## config.mk

```make
export PLATFORM = asap7
export DESIGN_NAME = mod_n_updown_counter
export DESIGN_NICKNAME = d
export VERILOG_FILES = /design/src/rtl/mod_n_updown_counter.sv
export SDC_FILE = /design/constraint.sdc
export NUM_CORES = 1
export LEC_CHECK = 0
export ABC_AREA = 1
export ABC_CLOCK_PERIOD_IN_PS = 270
export BUFFER_PORTS_ARGS = -buffer_cell BUFx4_ASAP7_75t_R
export CELL_PAD_IN_SITES_DETAIL_PLACEMENT = 1
export CELL_PAD_IN_SITES_GLOBAL_PLACEMENT = 1
export CORE_MARGIN = 1
export CORE_UTILIZATION = 41
export CORNER = TC
export DETAILED_ROUTE_END_ITERATION = 7
export MAX_ROUTING_LAYER = M5
export PLACE_DENSITY = 0.91
export SYNTH_ARGS = -nofsm -noshare
export SYNTH_HDL_FRONTEND = slang
export SYNTH_SLANG_ARGS = --single-unit
```

## constraint.sdc

```tcl
# times in ps, capacitances in fF
create_clock -name clk -period 270 [get_ports clk]
set_input_delay 13.5 -clock clk [delete_from_list [all_inputs] [get_ports clk]]
set_output_delay 13.5 -clock clk [all_outputs]
set_load 1 [all_outputs]
```

## src/rtl/mod_n_updown_counter.sv

```systemverilog
// Modulo-N up/down counter with enable, clear, clamped parallel load, terminal-count pulse
// and optional rising-edge tick qualifier. Define UPDN_CNT_SATURATE_EN to saturate instead of wrap.
module mod_n_updown_counter #(
    parameter int WIDTH    = 8,
    parameter int MOD_N    = 60,
    parameter int EDGE_SEL = 0
) (
    input  logic             clk,
    input  logic             reset_p,
    input  logic             en,
    input  logic             clr,
    input  logic             load,
    input  logic [WIDTH-1:0] load_val,
    input  logic             up_dn,
    input  logic             tick,
    output logic [WIDTH-1:0] count,
    output logic             tc,
    output logic             zero
);

    localparam longint unsigned MAX_N = 64'd1 << WIDTH;
    localparam logic [WIDTH-1:0] MAX_CNT = WIDTH'(MOD_N - 1);

    generate
        if (MOD_N < 2 || longint'(MOD_N) > MAX_N) begin : gen_bad_mod
            $error("mod_n_updown_counter: MOD_N must satisfy 2 <= MOD_N <= 2**WIDTH");
        end
    endgenerate

    logic [WIDTH-1:0] count_q, count_d;
    logic             tc_q, tc_d;
    logic             cnt_event;
    logic             at_max, at_min;

    // Edge register only exists when the rising-edge qualifier is selected.
    generate
        if (EDGE_SEL != 0) begin : gen_edge
            logic tick_prev_q;
            logic tick_prev_d;

            assign tick_prev_d = tick;

            always_ff @(posedge clk) begin
                if (reset_p) begin
                    tick_prev_q <= 1'b0;
                end else begin
                    tick_prev_q <= tick_prev_d;
                end
            end

            assign cnt_event = tick & ~tick_prev_q;
        end else begin : gen_level
            assign cnt_event = tick;
        end
    endgenerate

    assign at_max = (count_q == MAX_CNT);
    assign at_min = (count_q == '0);

    always_comb begin
        count_d = count_q;
        tc_d    = 1'b0;
        if (clr) begin
            count_d = '0;
        end else if (en && load) begin
            count_d = (load_val > MAX_CNT) ? MAX_CNT : load_val;
        end else if (en && cnt_event) begin
            if (up_dn) begin
                if (at_max) begin
                    tc_d = 1'b1;
`ifdef UPDN_CNT_SATURATE_EN
                    count_d = MAX_CNT;
`else
                    count_d = '0;
`endif
                end else begin
                    count_d = count_q + 1'b1;
                end
            end else begin
                if (at_min) begin
                    tc_d = 1'b1;
`ifdef UPDN_CNT_SATURATE_EN
                    count_d = '0;
`else
                    count_d = MAX_CNT;
`endif
                end else begin
                    count_d = count_q - 1'b1;
                end
            end
        end
    end

    always_ff @(posedge clk) begin
        if (reset_p) begin
            count_q <= '0;
            tc_q    <= 1'b0;
        end else begin
            count_q <= count_d;
            tc_q    <= tc_d;
        end
    end

    assign count = count_q;
    assign tc    = tc_q;
    assign zero  = at_min;

endmodule
```

==> results_dict.tcl, run 1 <==
set metrics [dict create \
    outcome "finished, final reports clean" \
    crit_start "count[1]" \
    nets 173 \
    required_ps 257 \
    dp_cells 195 \
    fin_crit_sh_pct 94.7 \
    power.density_nw_per_um2 6470 \
    slew_headroom_pct 73.5 \
    grt_pass1_vias 1173 \
    reg2reg_from "count[0]" \
    cts_buffer_depth 2 \
    hold-path-cell-count 3 \
    cts-buffers-inserted 3 \
    tightest_slew_ps 84.9 \
    start_util_pct 43.7 \
    portBuffers 24 \
    synth_top_area_share_pct 17.8 \
    path_clk_slew_ps 18 \
    num_rows 21 \
    hold_viol_final 0 \
    instances_no_fill 199 \
    routed_wl_um 311 \
    cts.repair.resized 0 \
    htree_levels 1 \
    grt_busiest_layer "M3" \
    drt_pre_antenna_iters 2 \
    synthTopCellsByArea "DFFHQNx1, OAI21x1, NOR2x1, AOI21x1, NAND2x1" \
    post-route-drc-count 0 \
    synth-seq-cells 9 \
    r2r_slack_ps 31 \
    final_util_pct 53.6 \
    routedWlPerCell_um 1.56 \
    ant_nets 0 \
    chipWidth_um 7.99 \
    yosysWarningCount 1 \
    critPathLaunchType "flop" \
    grtUsageTotal_pct 8.49 \
    hp-class "in -> reg" \
    synthCells 134 \
    via_per_inst 5.65 \
    r2r-end "count[7]" \
    p_leak_uw 0.0161 \
    max_freq_mhz 3910 \
    critPathMaxStageDelay_ps 84 \
    cts_tree "done" \
    fin_crit_ps 256 \
    worst_setup_path_end_kind "output pin" \
    worstHoldStart "up_dn" \
    m4_usage_pct 1.82 \
    arrival_ps 242 \
    core_um2 33.7 \
    cts-root-buf "BUFx2" \
    final_cell_mix "BUFx4, INVx1, OAI21x1" \
    clock_latency_ps 39 \
    grt_pass1_wl_um 533 \
    path_class "reg -> out" \
    crit_chain "NAND2x2 > NOR2x2 > AND3x2 > BUFx4" \
    ctsHoldBuffers 0 \
    gp_congestion 0.528 \
    design.die.area_um2 63.9 \
    synth_fp_nets 149 \
    critPathMaxFanout 6 \
    setup_viol 0 \
    clkSinkCount 9 \
    grt_max_degree 10 \
    gr-usage-m3_pct 13.8 \
    drt_iter0_markers 19 \
    fin_area_um2 18.1 \
    grt_overflow 0 \
    finalMaxSlewViolations 0 \
    yosys.cell_types.count 24 \
    dp_hpwl_um 269 \
    antenna_cells 0 \
    yosysSeqAreaShare_pct 17.8 \
    ir_drop_mv 1.89 \
    num_vias 1125 \
    die_y_um 7.99 \
    cpMaxStageDelayCell "DFFHQNx1" \
    max-cap-violations 0 \
    syn_area_um2 14.7 \
    drive_above_1_share_pct 35.0 \
    skew_ps 2.19 \
    r2r_cells 7 \
    rsz0062_at_grt "false" \
    syn_area_per_cell_um2 0.110 \
    area_growth_pct 22.6 \
    setup_tns_ps 0 \
    use_m2_pct 13.5 \
    hold_end "count[1]" \
    cts_setup_buffers 0 \
    pin_count 25 \
    placed_area_um2 17.8 \
    synth_area_leader_cell "DFFHQNx1" \
    nFillCells 288 \
    final_common_cell "BUFx4" \
]
[layout make-up]
| type | count | area, µm² | area share (%) |
|---|---|---|---|
| well taps | 42 | 1.22 | 6.79 |
| inverters | 24 | 1.14 | 6.30 |
| repair buffers | 26 | 2.62 | 14.5 |
| clock buffers | 4 | 0.292 | 1.62 |
| flip-flops and latches | 9 | 2.62 | 14.5 |
| multi-input cells | 94 | 10.1 | 56.2 |
[flip-flops by register name, indices dropped and copies added (netlist names)]
| signal | cells |
|---|---|
| count | 8 |
| tc | 1 |
[metrics by stage]
stage | hold WS, ps | setup slack, ps | power [µW]
floorplan | 33.6 | 45.2 | 78.6
global placement | 58.0 | 33.8 | 88.7
detailed placement | 58.5 | 30.0 | 89.4
CTS | 13.3 | 12.5 | 118
global route | 14.3 | 5.39 | 122
finish | 14.5 | 14.3 | 117
[how the worst max path moves through the flow]
stage | to | slack, ps | depth (start not counted)
floorplan | count[7] | 45 | 7
global placement | count[7] | 34 | 7
detailed placement | count[5] | 30 | 7
CTS | zero | 13 | 4
global route | zero | 5 | 4
finish | zero | 14 | 4
[cells in the mapped netlist]
library cell	count
INVx1	18
OA21x2	2
AND4x1	1
AND3x1	1
NOR3x1	4
OA211x2	1
DFFHQNx1	9
NAND2x2	2
BUFx3	3
BUFx6f	3
NOR2x1	14
BUFx4f	1
NAND3x1	4
OR2x2	1
AO21x1	6
NOR2x2	2
OAI21x1	16
OR3x1	9
AND2x2	6
AOI21x1	9
NAND2x1	11
AND3x2	1
XOR2x2	4
INVx2	6
[layer usage]
metal  up-vias  wire length, µm
M7           -                0
M6           0                0
M5           0               10
M4          13               20
M3          50              161
M2         590              118
M1         472                -
[power breakdown]
group / internal (µW) / total (µW) / switching (µW)
clock network: 15.0 / 29.0 / 14.0
registers: 41.4 / 45.0 / 3.58
logic: 19.8 / 42.7 / 23.0
total: 76.1 / 117 / 40.6
[critical path: cells and delay by family, from the launching register on]
family	cells	cell delay [ps]
flops	1	84
simple gates	3	92
buf+inv	1	27
[kinds of logic after synthesis]
logic type | Yosys count | synth area share (%)
buf+inv | 31 | 13.3
simple gates | 56 | 39.0
xor+xnor | 4 | 4.36
compound gates | 34 | 25.5
flops | 9 | 17.8
No activity file was read; power rests on OpenSTA's default activity.
==> run 2: changes to the inputs <==
Settings changed: ABC_AREA 1 to unset, CORE_UTILIZATION 41 to 40, PLACE_DENSITY 0.91 to 0.92, SLEW_MARGIN set to 10.
==> run 2 against run 1 <==
  * Clock power up 3%
  * Synthesized cell count down 25%
  * Via count down 11%
  * Cell area down 15%
  * Die area down 13%
  * Global-route usage down 0.10 points
  * Largest power group unchanged
==> results_dict.tcl, run 2 <==
set metrics [dict create \
    final_common_cell "BUFx4" \
    synth_fp_nets 115 \
    grt_pass1_wl_um 470 \
    fin_crit_sh_pct 96.8 \
    synth_area_leader_cell "DFFHQNx1" \
    gp_congestion 0.503 \
    design.die.area_um2 55.3 \
    synth_top_area_share_pct 22.2 \
    cts-root-buf "BUFx2" \
    hold_viol_final 0 \
    rsz0062_at_grt "false" \
    critPathMaxFanout 10 \
    skew_ps 1.91 \
    synthFlopType "DFFHQNx1" \
    synth_most_common_cell "INVx1" \
    die_y_um 7.44 \
    crit_chain "AND5x2 > AND4x2 > BUFx4" \
    hold-path-cell-count 3 \
    worst-path-buf-inv 1 \
    finalMaxSlewViolations 0 \
    max_freq_mhz 3830 \
    ir_drop_mv 3.15 \
    cts_tree "done" \
    r2r_cells 5 \
    tightest_slew_ps 84.8 \
    drt_pre_antenna_iters 4 \
    portBuffers 24 \
    regArea_um2 2.62 \
    path_class "reg -> out" \
    grt_max_degree 11 \
    via_per_inst 6.10 \
    yosysWarningCount 1 \
    slew_headroom_pct 73.5 \
    largest_register_ffs 8 \
    path_clk_slew_ps 19 \
    final_cell_mix "BUFx4, INVx1, OA21x2" \
    antenna_cells 0 \
    synthTopCellsByArea "DFFHQNx1, XNOR2x2, OA21x2, INVx1, AO21x1" \
    post-route-drc-count 0 \
    clock_latency_ps 39 \
    htree_levels 1 \
    area_growth_pct 30.0 \
    max-cap-violations 0 \
    dp_hpwl_um 236 \
    cpMaxStageDelayCell "DFFHQNx1" \
    syn_area_per_cell_um2 0.118 \
    pin_count 25 \
    power.density_nw_per_um2 7160 \
    syn_area_um2 11.8 \
    hp-class "in -> reg" \
    outcome "finished, final reports clean" \
    required_ps 257 \
    worst_setup_path_end_kind "output pin" \
    drive_above_1_share_pct 48.4 \
    multiInputGateArea_um2 8.02 \
    cts_buffer_depth 2 \
    cts-buffers-inserted 3 \
    worst-path-stages 3 \
    num_vias 1001 \
    start_util_pct 42.7 \
    grtUsageTotal_pct 8.39 \
    num_rows 19 \
    ctsHoldBuffers 0 \
    yosysSeqAreaShare_pct 22.2 \
    synth-seq-cells 9 \
    setup_tns_ps 0 \
    critPathLaunchType "flop" \
    nets 142 \
    yosys.cell_types.count 29 \
    async_flop_share_pct 0 \
    nFillCells 218 \
    routed_wl_um 283 \
    cts.repair.resized 0 \
    grt_overflow 0 \
    routedWlPerCell_um 1.73 \
    cp_top_family "simple AND/OR/NAND/NOR gates" \
    arrival_ps 248 \
    synth.top_cells.by_count "INVx1, OA21x2, DFFHQNx1" \
    synthCells 100 \
    holdWs_ps 21.3 \
    setup_viol 0 \
    fin_crit_ps 261 \
    drt_iter0_markers 38 \
    core_um2 27.7 \
    cts_setup_buffers 0 \
    p_leak_uw 0.0146 \
    critPathMaxStageDelay_ps 88 \
    ant_nets 0 \
    grt_pass1_vias 1056 \
    chipWidth_um 7.44 \
    clkSinkCount 9 \
]
-- run 2: cell types whose count changed after synthesis, moves of 4 or more --
cell     delta
INVx1       -4
AOI21x1     -6
OAI21x1    -14
INVx2       -6
OA21x2      +9
NOR2x1      -9
XOR2x2      -4
NAND3x1     -4
NAND2x1     -8
XNOR2x2     +8
-- run 2: metal layers --
layer | track usage, % | up-vias | share of wire, % | wire [µm]
M7 | - | - | 0 | 0
M6 | - | 0 | 0 | 0
M5 | 3.10 | 0 | 5.7 | 16
M4 | 1.74 | 18 | 7.8 | 22
M3 | 13.5 | 64 | 50 | 142
M2 | 13.0 | 512 | 36 | 101
M1 | - | 407 | - | -
-- run 2: power by group --
| part | total (µW) | leakage, µW | switching (µW) | internal (µW) |
|---|---|---|---|---|
| Combinational | 36.5 | 0.0123 | 14.1 | 22.3 |
| Sequential | 43.7 | 0.00199 | 2.68 | 41.1 |
| Clock | 29.8 | 0.000273 | 14.8 | 15.0 |
| Total | 110 | 0.0146 | 31.6 | 78.4 |
-- run 2: logic make-up (layout without fill, tap and decap cells) --
kind of cell	after synthesis	in the layout	synth area share, %
buf+inv	19	45	9.99
flops	9	9	22.2
xor+xnor	8	8	10.9
compound gates	29	29	27.0
simple gates	35	35	30.0
-- run 2: metrics by stage --
stage	utilization [%]	std cells	power, µW	cell area, µm²	setup slack (ps)
floorplan	-	100	70.2	11.8	34.3
global placement	54.4	160	81.0	15.1	18.4
detailed placement	54.4	160	81.7	15.1	14.4
CTS	55.5	164	110	15.4	8.55
global route	55.5	164	113	15.4	1.61
finish	55.5	164	110	15.4	8.58
-- run 2: final timing paths --
check	start	end	slack, ps
worst max register to register	count[0]	count[4]	15
worst max-delay path	count[1]	zero	9
worst min register to register	count[6]	count[6]	71
worst min-delay path	load_val[0]	count[0]	21
-- run 2: worst register-to-register path, delay by kind of cell, from the launching register on --
| family | cells | stage delay [ps] |
|---|---|---|
| AO/OA/AOI/OAI | 2 | 43 |
| flip-flops | 1 | 85 |
| AND/OR/NAND/NOR | 3 | 126 |
-- run 2: cell type report --
type                       count  share of cell area [%]
clock buffer                   4                    1.90
inverter                      14                    3.98
multi-input combinational     72                    52.2
sequential                     9                    17.1
timing repair buffer          27                    17.6
tap                           38                    7.21
